### src/rtl/pipe_arb_pkg.sv
// Shared types and constants for the pipelined round-robin arbiter.
package pipe_arb_pkg;

  // Width of each per-requester grant statistics counter.
  localparam int unsigned CntW = 16;

  // Tag id field width; supports up to 256 requesters.
  localparam int unsigned TagIdW = 8;

  typedef enum logic [1:0] {
    StIdle,
    StRun,
    StDrain
  } arb_state_e;

  // One slot of the latency-matching tag pipeline.
  typedef struct packed {
    logic              valid;
    logic [TagIdW-1:0] id;
  } tag_t;

endpackage

### src/rtl/rr_arbiter.sv
// Round-robin selector: picks the first set request at or after ptr, wrapping.
module rr_arbiter #(
  parameter int unsigned NUM_REQ = 4,
  parameter int unsigned IDX_W   = (NUM_REQ > 1) ? $clog2(NUM_REQ) : 1
) (
  input  logic [NUM_REQ-1:0] req,
  input  logic [IDX_W-1:0]   ptr,
  output logic [NUM_REQ-1:0] grant,
  output logic [IDX_W-1:0]   winner
);

  logic             found;
  logic [IDX_W-1:0] idx;

  // Scan from ptr upward, modulo NUM_REQ; the first hit wins.
  always_comb begin
    grant  = '0;
    winner = '0;
    found  = 1'b0;
    idx    = '0;
    for (int unsigned off = 0; off < NUM_REQ; off++) begin
      idx = IDX_W'((32'(ptr) + off) % NUM_REQ);
      if (!found && req[idx]) begin
        found      = 1'b1;
        grant[idx] = 1'b1;
        winner     = idx;
      end
    end
  end

endmodule

### src/rtl/pipe_arbiter.sv
// Round-robin arbiter feeding a fixed-latency datapath, routing each result
// back to its requester via a tag pipeline.
// Optional build macro PIPE_ARB_STATS_EN adds saturating per-requester
// grant counters on the grant_cnt port.
module pipe_arbiter
  import pipe_arb_pkg::*;
#(
  parameter int unsigned NUM_REQ  = 4,
  parameter int unsigned DATA_W   = 8,
  parameter int unsigned PIPE_LAT = 3
) (
  input  logic                           clk,
  input  logic                           rst,
  input  logic                           en,
  input  logic [NUM_REQ-1:0]             req_valid,
  input  logic [NUM_REQ-1:0][DATA_W-1:0] req_data,
  output logic [NUM_REQ-1:0]             req_ready,
  output logic [DATA_W-1:0]              pipe_in,
  input  logic [DATA_W-1:0]              pipe_out,
  output logic [NUM_REQ-1:0]             rsp_valid,
  output logic [DATA_W-1:0]              rsp_data,
  output logic                           idle
`ifdef PIPE_ARB_STATS_EN
  , output logic [NUM_REQ-1:0][CntW-1:0] grant_cnt
`endif
);

  localparam int unsigned IdxW = (NUM_REQ > 1) ? $clog2(NUM_REQ) : 1;
  localparam int unsigned InfW = $clog2(PIPE_LAT + 1);

  arb_state_e        state_q;
  logic              idle_q;
  logic [IdxW-1:0]   ptr_q;
  logic [InfW-1:0]   inflight_q;
  tag_t              tags_q [PIPE_LAT];

  logic              grant_en;
  logic [NUM_REQ-1:0] req_masked;
  logic [NUM_REQ-1:0] grant;
  logic [IdxW-1:0]   winner;
  logic              xfer;
  logic              rsp_fire;
  tag_t              tail;

  // Grants only while running and en is still high, so en falling blocks
  // the grant in that same cycle.
  assign grant_en   = (state_q == StRun) && en;
  assign req_masked = req_valid & {NUM_REQ{grant_en}};

  rr_arbiter #(
    .NUM_REQ (NUM_REQ),
    .IDX_W   (IdxW)
  ) u_rr (
    .req    (req_masked),
    .ptr    (ptr_q),
    .grant  (grant),
    .winner (winner)
  );

  assign req_ready = grant;
  assign xfer      = |grant;
  assign pipe_in   = xfer ? req_data[winner] : '0;
  assign tail      = tags_q[PIPE_LAT-1];
  assign rsp_fire  = tail.valid;
  assign rsp_data  = rsp_fire ? pipe_out : '0;
  assign idle      = idle_q;

  // Decode the tail tag into a one-hot response strobe.
  always_comb begin
    rsp_valid = '0;
    for (int unsigned i = 0; i < NUM_REQ; i++) begin
      rsp_valid[i] = tail.valid && (tail.id == TagIdW'(i));
    end
  end

  // Control FSM; idle is registered alongside the state.
  always_ff @(posedge clk) begin
    if (rst) begin
      state_q <= StIdle;
      idle_q  <= 1'b1;
    end else begin
      case (state_q)
        StIdle: begin
          if (en) begin
            state_q <= StRun;
            idle_q  <= 1'b0;
          end
        end
        StRun: begin
          if (!en) state_q <= StDrain;
        end
        StDrain: begin
          if (inflight_q == '0) begin
            state_q <= StIdle;
            idle_q  <= 1'b1;
          end
        end
        default: begin
          state_q <= StIdle;
          idle_q  <= 1'b1;
        end
      endcase
    end
  end

  // Round-robin pointer: moves past the winner on each transfer.
  always_ff @(posedge clk) begin
    if (rst) begin
      ptr_q <= '0;
    end else if (xfer) begin
      ptr_q <= (winner == IdxW'(NUM_REQ - 1)) ? '0 : winner + IdxW'(1);
    end
  end

  // Tag pipeline tracks which requester owns each datapath stage.
  always_ff @(posedge clk) begin
    if (rst) begin
      for (int unsigned i = 0; i < PIPE_LAT; i++) tags_q[i] <= '0;
    end else begin
      tags_q[0] <= '{valid: xfer, id: TagIdW'(winner)};
      for (int unsigned i = 1; i < PIPE_LAT; i++) tags_q[i] <= tags_q[i-1];
    end
  end

  // In-flight count; simultaneous transfer and response cancel out.
  always_ff @(posedge clk) begin
    if (rst) begin
      inflight_q <= '0;
    end else begin
      case ({xfer, rsp_fire})
        2'b10:   inflight_q <= inflight_q + InfW'(1);
        2'b01:   inflight_q <= inflight_q - InfW'(1);
        default: inflight_q <= inflight_q;
      endcase
    end
  end

`ifdef PIPE_ARB_STATS_EN
  logic [NUM_REQ-1:0][CntW-1:0] grant_cnt_q;

  // Saturating grant counters, one per requester.
  always_ff @(posedge clk) begin
    if (rst) begin
      grant_cnt_q <= '0;
    end else begin
      for (int unsigned i = 0; i < NUM_REQ; i++) begin
        if (grant[i] && (grant_cnt_q[i] != '1)) grant_cnt_q[i] <= grant_cnt_q[i] + CntW'(1);
      end
    end
  end

  assign grant_cnt = grant_cnt_q;
`else
  // Statistics disabled: no counters are built.
`endif

endmodule
### config.mk
export PLATFORM = asap7
export DESIGN_NAME = pipe_arbiter
export DESIGN_NICKNAME = d
export VERILOG_FILES = /design/src/rtl/pipe_arb_pkg.sv /design/src/rtl/rr_arbiter.sv /design/src/rtl/pipe_arbiter.sv
export SDC_FILE = /design/constraint.sdc
export NUM_CORES = 1
export LEC_CHECK = 0
export CAP_MARGIN = 20
export CORE_ASPECT_RATIO = 1.1
export CORE_MARGIN = 1
export CORE_UTILIZATION = 55
export CORNER = TC
export DETAILED_ROUTE_END_ITERATION = 7
export DONT_BUFFER_PORTS = 1
export HOLD_SLACK_MARGIN = 10.0
export PLACE_DENSITY = 0.71
export SLEW_MARGIN = 20
export SYNTH_ARGS = -nofsm -noshare
export SYNTH_HDL_FRONTEND = slang
export SYNTH_SLANG_ARGS = --single-unit
### constraint.sdc
# times in ps, capacitances in fF
create_clock -name clk -period 400 [get_ports clk]
set_input_delay 20 -clock clk [delete_from_list [all_inputs] [get_ports clk]]
set_output_delay 20 -clock clk [all_outputs]
set_load 2 [all_outputs]
# After elaboration in Yosys (flattened, before gate mapping)
# Memory sizes are Yosys's and may differ from the RTL's.
# Cells that the tools add are included.
classes:
  add_sub_neg: 6
  n_lt_le_gt_ge: 9
  n_eq_ne: 11
  n_mux: 46
  n_bitwise: 8
  reduce_logical: 22
ops:
  columns: ["op", "n"]
  rows:
  - ["9-bit 2-to-1 mux", 3]
  - ["8-bit 2-to-1 mux", 3]
  - ["8-bit binary-select mux with 2-bit select", 1]
  - ["8-bit by 2-bit == test with 1-bit output (second input constant)", 2]
  - ["1-bit 2-to-1 mux", 16]
  - ["2-bit 2-to-1 mux", 8]
  - ["4-bit 2-to-1 mux", 4]
  - ["2-bit by 3-bit less-than comparator with 1-bit output (second input constant)", 5]
  - ["1-bit logical AND", 12]
  - ["4-bit bitwise OR", 3]
  - ["1-bit binary-select mux with 2-bit select", 4]
  - ["1-bit demux with 2-bit select", 4]
  - ["8-bit by 1-bit == test with 1-bit output (second input constant)", 1]
  - ["2-bit by 1-bit >= comparator with 1-bit output (second input constant)", 4]
  - ["8-bit logical NOT", 1]
  - ["2-bit by 1-bit adder with 2-bit output (second input constant)", 3]
  - ["2-bit == test (second input constant)", 3]
  - ["2-bit != test (second input constant)", 3]
  - ["2-bit one-hot mux with 3 select lines", 1]
  - ["3-bit AND reduction", 2]
  - ["2-bit adder (second input constant)", 2]
  - ["4-bit AND", 1]
  - ["2-bit by 1-bit == test with 1-bit output (second input constant)", 2]
  - ["2-bit logical NOT", 2]
  - ["other kinds (8)", 12]
totals:
  ff_bits: 7
  ram_bits: 27
  inputBits: 47
  output_inout_bits: 25
  n_memories: 1
mem_list:
  columns: ["memory", "depth", "word_bits", "read_ports", "rd_clocked_by_memory_dff", "wr", "line", "text"]
  rows:
  - ["tags_q", 3, 9, 3, 0, 3, "pipe_arbiter.sv:35", "tag_t tags_q [PIPE_LAT];"]

# Longest topological paths before layout
# Gate-level depths: netlist of run 1.
logic_depth:
  word_depth: 18
  mapped_depth: 11
  mapped_depth_nobuf: 8

# Modules after synthesis
# From an unflattened synthesis of run 1, not the netlist that was laid out.
hier_totals:
  hier_cells: 172
  area_unflattened_um2: 18.619
by_module_without_submodules:
  columns: ["module", "instances", "cells_per_inst", "area_per_inst_um2"]
  rows:
  - ["pipe_arbiter", 1, 144, 15.455]
  - ["rr_arbiter", 1, 28, 3.164]

# Worst setup path before layout of run 1
# Ideal clock, no wire load.
synth_path:
  kind: "reg-to-output"
  startpoint: "register state_q[1]"
  endpoint: "output pipe_in[0]"
  arrival_time_ps: 355.9
  path_slack_ps: 24.1
  stages_incl_launch_ff: 11
  cell_sequence: "DFFHQNx1 > AND2x4 > AND2x4 > AO32x1 > BUFx6f > OR5x1 > AO32x2 > BUFx6f > AND4x1 > AO21x1 > OA211x2"
synth_via:
  elab_chain_len: 18
  word_cells_on_any_way: 35
synth_rtl:
  columns: ["item", "line", "text"]
  rows:
  - ["from (decl)", "pipe_arbiter.sv:31", "arb_state_e state_q;"]
  - ["from (signal assigned)", "pipe_arbiter.sv:79", "state_q <= StIdle;"]
  - ["from (signal assigned)", "pipe_arbiter.sv:85", "state_q <= StRun;"]
  - ["from (signal assigned)", "pipe_arbiter.sv:90", "if (!en) state_q <= StDrain;"]
  - ["2-bit by 1-bit == test with 1-bit output *", "pipe_arbiter.sv:47", "assign grant_en = (state_q == StRun) && en;"]
  - ["1-bit logical AND *", "pipe_arbiter.sv:47", null]
  - ["4-bit AND *", "pipe_arbiter.sv:48", "assign req_masked = req_valid & {NUM_REQ{grant_en}};"]
  - ["1-bit binary-select mux with 2-bit select", "rr_arbiter.sv:23", "if (!found && req[idx]) begin"]
  - ["1-bit 2-to-1 mux (implied by the code)", "rr_arbiter.sv:23", null]
  - ["1-bit 2-to-1 mux", "rr_arbiter.sv:23", null]
  - ["1-bit logical NOT", "rr_arbiter.sv:23", null]
  - ["1-bit logical AND", "rr_arbiter.sv:23", null]
  - ["(+2 left out)", null, null]
  - ["1-bit logical AND", "rr_arbiter.sv:23", null]
  - ["1-bit 2-to-1 mux", "rr_arbiter.sv:23", null]
  - ["1-bit logical NOT", "rr_arbiter.sv:23", null]
  - ["1-bit logical AND", "rr_arbiter.sv:23", null]
  - ["2-bit 2-to-1 mux", "rr_arbiter.sv:23", null]
  - ["8-bit binary-select mux with 2-bit select", "pipe_arbiter.sv:62", "assign pipe_in = xfer ? req_data[winner] : '0;"]
  - ["8-bit 2-to-1 mux (implied by the code)", "pipe_arbiter.sv:62", null]
  - ["8-bit 2-to-1 mux *", "pipe_arbiter.sv:62", null]
  - ["to (decl)", "pipe_arbiter.sv:18", "output logic [DATA_W-1:0] pipe_in,"]
# Every way passes the cells marked *; elsewhere a longest branch is shown, timed or not. The select of a mux whose other input is x is not followed.

# Worst setup path in the final report of run 1
layout_path:
  startpoint: "register ptr_q[1]"
  endpoint: "output pipe_in[2]"
layout_via:
  elab_chain_len: 15
  word_cells_on_any_way: 55
layout_rtl:
  columns: ["item", "line", "text"]
  rows:
  - ["from (decl)", "pipe_arbiter.sv:33", "logic [IdxW-1:0] ptr_q;"]
  - ["from (signal assigned)", "pipe_arbiter.sv:111", "ptr_q <= (winner == IdxW'(NUM_REQ - 1)) ? '0 : winner + IdxW'(1);"]
  - ["branches (longest 14 deep; another with 2-bit by 3-bit less-than comparator with 1-bit output)", null, null]
  - ["8-bit 2-to-1 mux *", "pipe_arbiter.sv:62", null]
# Mark *: on every way between the ends. The select of a mux whose other input is x is not followed.

==> flow_metrics.tcl, run 1 <==
set metrics [dict create \
    routed_wl_um 580 \
    crit_top_cell "AO32x1" \
    instances_no_fill 269 \
    fillCellCount 220 \
    cp.required_ps 380 \
    leakagePower_nw 25.50 \
    rsz0062_at_grt "yes" \
    setup_viol 8 \
    m3_length_um 268 \
    cts_made_buffers 3 \
    grt_max_degree 19 \
    holdWs_ps 17.38 \
    final_antenna_net_count 0 \
    slew_viol_final 0 \
    finish.instance_area_um2 27.70 \
    dpl.hpwl_um 425.5 \
    fmax_ghz 2.368 \
    yosys_warnings 2 \
    tns_ps -169.3 \
    grt_pass1_vias 1987 \
    vias_per_cell 7.736 \
    vias 2081 \
    insertion_delay_ps 44 \
    hold_class "in2reg" \
    dpl_cell_area_um2 24.68 \
    cp_slowest_cell "DFFHQNx1" \
    fin_skew_ps 3.473 \
    die_x_um 8.240 \
    status "complete, but fails checks" \
    antenna_cells 0 \
    port_buffers 0 \
    peakVddDrop_mv 2.661 \
    drc 0 \
    area_growth_pct 17.58 \
    highest_layer "M5" \
    worst_slew_pin_slew_ps 78.68 \
    power_density_mw_per_mm2 12210 \
    cts_tree "built" \
    post-route-period-util_pct 105.6 \
    ys_seq_elements 16 \
    path_clk_slew_ps 30 \
    first_pass_iters 2 \
    worst_path_largest_cell_delay_ps 69 \
    place_inst 244 \
    wl_per_cell_um 2.156 \
    relSlewSlack_pct 75.41 \
    start_util_pct 56.21 \
    die_y_um 8.864 \
    dp_worst_setup_slack_ps 13.41 \
    syn_nets 244 \
    drv_cap 0 \
    path_max_fanout 6 \
    coreArea_um2 41.92 \
    yosysSeqAreaShare_pct 19.80 \
    wl_m4_um 88 \
    grt_overflow_total 0 \
    total_power_uw 338.4 \
    synthFlopType "DFFHQNx1" \
    grt_usage_pct 9.593 \
    first_iter_violations 52 \
    layout.nets 267 \
    grt_first_pass_wirelength_um 922 \
    crit_chain "BUFx6f > INVx6 > AND2x4 > AO32x1 > BUFx3 > OR5x1 > AO32x1 > NAND2x2 > OR2x2 > OA211x2" \
    setup.worst_path.start_class "flip-flop" \
    die_area_um2 73.04 \
    place.gp.congestion 0.5504 \
    synth_cells 197 \
    final_core_util_pct 66.09 \
    crit_type "reg2out" \
    cts_root_buf "BUFx2" \
    syn_area_per_cell_um2 0.1196 \
    crit_arrival_ps 402 \
    finalWorstSetupSlack_ps -22.35 \
    synth.cell_area_um2 23.56 \
    rows 25 \
    io_pins 72 \
    end_kind "primary output" \
    synthArstFlopShare_pct 0 \
    violations "setup timing" \
    cts.sinks 16 \
    wl_m2_um 186 \
    ctsHtreeMaxLevel 1 \
    yosys.cell_types.count 35 \
    drive_gt1_share_pct 47.49 \
    final_hold_viol_count 0 \
    clock_path_buffers 2 \
    fin_crit_ps 422.3 \
]
worst paths after layout:
check | from | endpoint | slack (ps) | cells past startpoint
setup / recovery | ptr_q[1]$_SDFFE_PP0P_ | pipe_in[2] | -22 | 10
hold / removal | en | state_q[0]$_SDFFE_PP0P_ | 17 | 3
setup reg to reg | ptr_q[1]$_SDFFE_PP0P_ | inflight_q[1]$_SDFFE_PP0P_ | 20 | 10
hold reg to reg | tags_q[0][0]$_SDFF_PP0_ | tags_q[0][9]$_SDFF_PP0_ | 48 | 1
critical path, delay by kind of cell, from the launching register on:
kind | cells | cell delay [ps]
compound gates | 3 | 109
buf+inv | 3 | 65
flops | 1 | 69
simple gates | 4 | 113
synthesized netlist by cell type, types with 2 or more instances:
| master | number | area, um2 |
|---|---|---|
| AND2x2 | 18 | 1.575 |
| INVx1 | 18 | 0.7873 |
| DFFHQNx1 | 16 | 4.666 |
| AND4x1 | 15 | 1.531 |
| AO21x1 | 13 | 1.137 |
| OA211x2 | 11 | 1.283 |
| NOR2x1 | 9 | 0.7873 |
| AND3x1 | 8 | 0.6998 |
| NAND2x1 | 8 | 0.6998 |
| OA21x2 | 8 | 0.8165 |
| OA22x2 | 8 | 1.166 |
| OR4x1 | 7 | 0.7144 |
| AO32x1 | 5 | 0.5832 |
| BUFx2 | 5 | 0.3645 |
| OR3x1 | 5 | 0.4374 |
| NAND3x1 | 4 | 0.6415 |
| OAI21x1 | 4 | 0.4666 |
| OR2x2 | 4 | 0.3499 |
| AND2x4 | 3 | 0.4374 |
| AO31x2 | 3 | 0.6998 |
| AOI21x1 | 3 | 0.3499 |
| BUFx6f | 3 | 0.4374 |
| AO211x2 | 2 | 0.4666 |
| AOI211x1 | 2 | 0.3499 |
| BUFx3 | 2 | 0.1750 |
| NAND3x2 | 2 | 0.5832 |
| OR5x1 | 2 | 0.2333 |
| XNOR2x2 | 2 | 0.3208 |
timing repair:
item,4_1_cts,5_1_grt
hold buffers,4,0
cloned,4,0
resized for setup,11,3
setup buffers,12,1
endpoints found under the hold margin,16,0
setup endpoints to repair,8,8
pin swaps,27,12
cell usage in the layout, fill, tap and decap left out, drive strengths merged, types with 8 or more instances in the layout:
cell | synthesis | layout
AND2 | 21 | 21
AND3 | 8 | 8
AND4 | 15 | 15
AO21 | 13 | 13
BUF | 11 | 29
DFFHQN | 16 | 16
INV | 21 | 21
NAND2 | 8 | 8
NOR2 | 9 | 9
OA21 | 8 | 9
OA211 | 11 | 11
OA22 | 8 | 8
where the power goes:
part | internal (mW) | total, mW | switching [mW]
clock network | 0.0123 | 0.0277 | 0.0154
registers | 0.0654 | 0.0738 | 0.00837
logic | 0.115 | 0.237 | 0.122
layer usage:
layer	track usage, %	up-vias
M3	19.40	195
M5	3.541	0
M1	-	780
M2	19.54	1071
M6	0	0
M4	4.162	35
M7	0	-
state kept, by name, summed over array words and instances (netlist names):
name	flops
inflight_q	2
ptr_q	2
idle	1
state_q	2
tags_q	9
cell type report:
type | count | area, um2 | share of cell area, %
multi-input combinational | 153 | 17.66 | 63.74
sequential | 16 | 4.666 | 16.84
timing repair buffer | 25 | 2.537 | 9.158
tap | 50 | 1.458 | 5.263
inverter | 21 | 1.050 | 3.789
clock buffer | 4 | 0.3353 | 1.211
cell families (layout without fill, tap and decap cells):
family | after synthesis | after routing | synth area share [%]
DFF | 16 | 16 | 19.80
xor gates and xnor gates | 2 | 2 | 1.361
buffers and inverters | 32 | 50 | 9.035
and+or+nand+nor | 86 | 88 | 37.56
AOI/OAI and AO/OA | 61 | 63 | 32.24
No activity file was read; power rests on OpenSTA's default activity.
==> run 2: changes to the inputs <==
Settings changed: ABC_AREA set to 1.
==> flow_metrics.tcl, run 2 <==
set metrics [dict create \
    synth_common_cells "26 x NAND2x1, 24 x AOI21x1, 24 x OAI21x1" \
    port_buffers 0 \
    crit_top_cell "NOR2x2" \
    worst_path_largest_cell_delay_ps 80 \
    cp_slowest_cell "DFFHQNx2" \
    path_max_fanout 6 \
    grt_overflow_total 0 \
    ctsHtreeMaxLevel 1 \
    synth_top_cell_by_area "DFFHQNx1" \
    holdPathStages 2 \
    reg2reg_slack_ps -13 \
    die_x_um 8.639 \
    end_kind "primary output" \
    final_antenna_net_count 0 \
    cts_root_buf "BUFx2" \
    synthFlopType "DFFHQNx1" \
    first_pass_iters 3 \
    drv_cap 0 \
    io_pins 72 \
    status "complete, but fails checks" \
    rows 26 \
    fin_skew_ps 3.617 \
    start_util_pct 57.66 \
    synth_top_area_share_pct 17.50 \
    grt_first_pass_wirelength_um 934 \
    coreArea_um2 46.25 \
    slew_viol_final 0 \
    cts.sinks 16 \
    synth_cells 216 \
    setup_viol 10 \
    yosysMostFrequentCell "NAND2x1" \
    drc 0 \
    drive_gt1_share_pct 45.63 \
    r2r_start "state_q[1]$_SDFFE_PP0P_" \
    critPathTopFamily "simple AND/OR/NAND/NOR gates" \
    worst_slew_pin_slew_ps 106.8 \
    final_common_cell "BUFx3" \
    fillCellCount 259 \
    first_iter_violations 28 \
    place.gp.congestion 0.5509 \
    syn_area_per_cell_um2 0.1235 \
    cp_num_buf_inv 3 \
    routed_wl_um 580 \
    syn_nets 263 \
    grt_pass1_vias 2021 \
    hold_class "in2reg" \
    setup.worst_path.start_class "flip-flop" \
    mostFrequentLayoutCells "35 x BUFx3, 25 x NAND2x1, 24 x OAI21x1, 24 x AOI21x1, 19 x NOR2x2" \
    dpl_cell_area_um2 29.26 \
    cp_num_cells 15 \
    crit_arrival_ps 421 \
    yosys_warnings 2 \
    yosysSeqAreaShare_pct 17.50 \
    vias_per_cell 6.429 \
    layout.nets 311 \
    fmax_ghz 2.268 \
    wl_per_cell_um 1.841 \
    area_growth_pct 25.75 \
    multi_input_area_um2 20.75 \
    crit_chain "NAND2x2 > NOR2x2 > AOI21x1 > NOR2x1 > NOR2x2 > INVx3 > NOR2x2 > NAND3x2 > INVx2 > NOR2x2 > NAND2x2 > BUFx6f > NAND2x1 > AO21x1 > AOI21x1" \
    hp-start "rst" \
    die_y_um 9.303 \
    dp_worst_setup_slack_ps -7.398 \
    finish.instance_area_um2 33.53 \
    finalWorstSetupSlack_ps -40.83 \
    synth.cell_area_um2 26.67 \
    dpl.hpwl_um 441.1 \
    violations "setup timing" \
    synthArstFlopShare_pct 0 \
    path_clk_slew_ps 28 \
    antenna_cells 0 \
    cts_tree "built" \
    largest_reg_flops 9 \
    vias 2025 \
    regArea_um2 4.695 \
    final_hold_viol_count 0 \
    r2r_cells 16 \
    synth_area_leaders "DFFHQNx1 17%, AOI21x1 10%, OAI21x1 10%, NAND2x1 8.5%, NOR2x1 7.2%" \
    insertion_delay_ps 44 \
    rsz0062_at_grt "yes" \
    cts_made_buffers 3 \
    die_area_um2 80.37 \
    cp.required_ps 380 \
    r2r_end "inflight_q[0]$_SDFFE_PP0P_" \
    clock_path_buffers 2 \
    fin_crit_ps 440.8 \
    yosys.cell_types.count 29 \
    post-route-period-util_pct 110.2 \
    worstHoldEndpoint "inflight_q[1]$_SDFFE_PP0P_" \
    max_flop_register "tags_q" \
    grt_max_degree 16 \
    grt_usage_pct 8.849 \
    crit_type "reg2out" \
    relSlewSlack_pct 66.63 \
    ys_seq_elements 16 \
]
-- run 2: cell types whose count changed after synthesis, sizes merged, moves of 5 or more --
cell   change
AND2      -12
AND4      -15
AO32       -6
AOI21     +21
NAND2     +23
NAND3      +7
NOR2      +25
OA211     -10
OA22       -8
OAI21     +20
OR3        -5
OR4        -7
-- run 2: logic make-up (layout without fill, tap and decap cells) --
group / Yosys count / in the layout / share of synthesized area (%)
simple gates: 96 / 99 / 41.99
buf+inv: 32 / 76 / 9.896
flops: 16 / 16 / 17.50
xor+xnor: 2 / 2 / 1.258
compound gates: 70 / 70 / 29.36
-- run 2: worst max path at each step --
stage                                        from                         end
after global routing      state_q[1]$_SDFFE_PP0P_                  pipe_in[6]
final                     state_q[1]$_SDFFE_PP0P_                  pipe_in[7]
after detailed placement  state_q[1]$_SDFFE_PP0P_  inflight_q[0]$_SDFFE_PP0P_
after CTS                 state_q[1]$_SDFFE_PP0P_                  pipe_in[4]
after floorplan             ptr_q[0]$_SDFFE_PP0P_                  pipe_in[5]
after global placement    state_q[1]$_SDFFE_PP0P_  inflight_q[0]$_SDFFE_PP0P_
-- run 2: layer usage --
layer  global-route usage, %  up-vias  wire length, um
M1                         -      796                -
M2                     16.12     1077              185
M3                     19.23      123              303
M4                     4.728       29               65
M5                     2.716        0               26
M6                         0        0                0
M7                         0        -                0
-- run 2: final cells by class --
| class | instances | area share [%] |
|---|---|---|
| Clock buffer | 4 | 1.000 |
| Timing Repair Buffer | 50 | 15.00 |
| Multi-Input combinational cell | 171 | 61.87 |
| Inverter | 22 | 3.609 |
| Tap cell | 52 | 4.522 |
| Sequential cell | 16 | 14.00 |
-- run 2: through the flow --
stage	util (%)	cells	hold slack (ps)	TNS (ps)
floorplan	-	216	30.30	-44.50
global placement	63.27	284	13.80	0
detailed placement	63.27	284	13.70	-40.75
CTS	70.62	311	12.04	-353.8
global route	72.51	315	13.03	-491.2
finish	72.51	315	12.92	-332.9
-- run 2: worst register-to-register path: stages, from the launching register on --
cell and delay (ps):
DFFHQNx2 80, NAND2x2 26, BUFx6f 22, NOR2x2 15, AOI21x1 20, OAI21x1 14
NAND2x1 21, NOR2x2 29, NAND3x1 30, NAND2x1 15, NOR2x1 14, NAND2x1 16
BUFx3 24, OAI21x1 20, NAND2x2 16, XOR2x1 30, NOR2x2 12
-- run 2: timing repair --
item                                    CTS  global route
endpoints found under the hold margin    16             0
resized for setup                        13             8
cloned                                    4             0
setup buffers                            16             6
pin swaps                                18            17
endpoints found under the setup margin   10            11
hold buffers                              3             0
Power of run 2 is not shown: default switching activity piles up to over one toggle a cycle in this logic, so the estimate is an artifact.
==> run 3: changes to the inputs <==
Settings changed: ABC_AREA 1 to not set, SETUP_SLACK_MARGIN set to 50.0.
==> flow_metrics.tcl, run 3 (synthesis gave the netlist of run 1 again) <==
set metrics [dict create \
    clkPwrFrac_pct 7.7 \
    clock_path_buffers 2 \
    routed_wl_um 571 \
    die_x_um 8.240 \
    end_kind "primary output" \
    finalWorstSetupSlack_ps -24.99 \
    start_util_pct 56.21 \
    grt_max_degree 15 \
    power_density_mw_per_mm2 12460 \
    fillCellCount 214 \
    path_max_fanout 7 \
    fin_skew_ps 3.066 \
    first_iter_violations 24 \
    rsz0062_at_grt "yes" \
    r2r_end "inflight_q[0]$_SDFFE_PP0P_" \
    rows 25 \
    fin_crit_ps 425.0 \
    post-route-period-util_pct 106.2 \
    place.gp.congestion 0.5677 \
    intPower_uw 204.2 \
    insertion_delay_ps 44 \
    place_inst 243 \
    reg2reg_slack_ps 12 \
    vias_per_cell 7.422 \
    p_comb_share_pct 71.3 \
    grt_overflow_total 0 \
    status "complete, but fails checks" \
    wl_m4_um 74 \
    final_hold_viol_count 0 \
    antenna_cells 0 \
    final_common_cell "BUFx3" \
    cts_made_buffers 3 \
    coreArea_um2 41.92 \
    final_core_util_pct 67.86 \
    r2r_start "ptr_q[0]$_SDFFE_PP0P_" \
    mostFrequentLayoutCells "20 x BUFx3, 17 x AND2x2, 15 x INVx1, 15 x AND4x1, 15 x DFFHQNx1" \
    path_clk_slew_ps 28 \
    wl_per_cell_um 2.076 \
    layout.nets 273 \
    endpoint "pipe_in[6]" \
    largest_reg_flops 9 \
    worstSetupStartpoint "ptr_q[0]$_SDFFE_PP0P_" \
    r2r_cells 10 \
    grt_usage_pct 9.653 \
    die_y_um 8.864 \
    grt_first_pass_wirelength_um 909 \
    slew_viol_final 0 \
    power.share.sequential_pct 21.1 \
    io_pins 72 \
    multi_input_area_um2 17.71 \
    relSlewSlack_pct 75.02 \
    regArea_um2 4.680 \
    cts.sinks 16 \
    ctsHtreeMaxLevel 1 \
    drive_gt1_share_pct 50.67 \
    drv_cap 0 \
    p_sw_share_pct 42.39 \
    worst_slew_pin_slew_ps 79.94 \
    hold_class "in2reg" \
    crit_type "reg2out" \
    setup.worst_path.start_class "flip-flop" \
    first_pass_iters 4 \
    dpl.hpwl_um 412.1 \
    crit_arrival_ps 405 \
    vias 2041 \
    area_growth_pct 20.73 \
    cts_root_buf "BUFx2" \
    cts_tree "built" \
    cp.required_ps 380 \
    die_area_um2 73.04 \
    final_antenna_net_count 0 \
    total_power_uw 354.5 \
    max_flop_register "tags_q" \
    setup_viol 8 \
    fmax_ghz 2.353 \
    drc 0 \
    m3_length_um 278 \
    leakagePower_nw 26.73 \
    wl_m2_um 181 \
    port_buffers 0 \
    violations "setup timing" \
    instances_no_fill 275 \
    holdWs_ps 19.46 \
    p_switching_uw 150.3 \
    peakVddDrop_mv 2.759 \
    grt_pass1_vias 1999 \
]
-- run 3: cell type report --
type                       instances  share of cell area, %
sequential                        16                  16.45
multi-input combinational        153                  62.28
tap                               50                  5.126
timing repair buffer              31                  11.02
clock buffer                       4                  1.179
inverter                          21                  3.947
-- run 3: metrics by stage --
stage / worst slack, ps / setup TNS (ps) / area [um2]
after floorplan: 29.47 / 0 / 23.56
after global placement: 3.282 / 0 / 24.65
after detailed placement: 0.3165 / 0 / 24.65
after CTS: -20.35 / -154.4 / 28.04
after global routing: -31.45 / -237.5 / 28.45
final: -24.99 / -191.4 / 28.45
-- run 3: power groups by stage --
| stage | clock [mW] | sequential, mW | combinational [mW] |
|---|---|---|---|
| global placement | 0 | 0.0776 | 0.203 |
| global route | 0.0291 | 0.0751 | 0.262 |
| finish | 0.0271 | 0.0748 | 0.253 |
| detailed placement | 0 | 0.0780 | 0.205 |
| CTS | 0.0278 | 0.0745 | 0.248 |
| floorplan | 0 | 0.0756 | 0.192 |
-- run 3: metal layers --
metal	vias to the layer above	share of wire, %	track usage (%)
M3	157	49	20.55
M6	0	0	0
M4	43	13	4.048
M5	0	6.5	4.022
M1	791	-	-
M2	1050	32	18.21
M7	-	0	0
-- run 3: what timing repair did --
action	CTS	global route
setup buffers	18	3
hold buffers	3	0
endpoints found under the setup margin	19	17
gates resized for setup	19	6
endpoints found under the hold margin	16	0
cloned	4	0
pin swaps	27	8
-- run 3: worst max-delay path, stage by stage, from the launching register on --
cell	delay, ps
DFFHQNx2	76
BUFx6f	26
OA21x2	23
AO32x2	45
OR5x1	45
AO32x2	60
AND4x1	26
AO21x1	22
OA211x2	36
-- run 3: how the worst min path moves through the flow --
stage               startpoint                 endpoint  slack, ps  cells after the start
floorplan                  rst    ptr_q[1]$_SDFFE_PP0P_         46                      2
global placement           rst    ptr_q[1]$_SDFFE_PP0P_         16                      1
detailed placement         rst    ptr_q[1]$_SDFFE_PP0P_         16                      1
CTS                         en  state_q[1]$_SDFFE_PP0P_         18                      4
global route                en  state_q[1]$_SDFFE_PP0P_         18                      4
finish                      en  state_q[1]$_SDFFE_PP0P_         19                      4
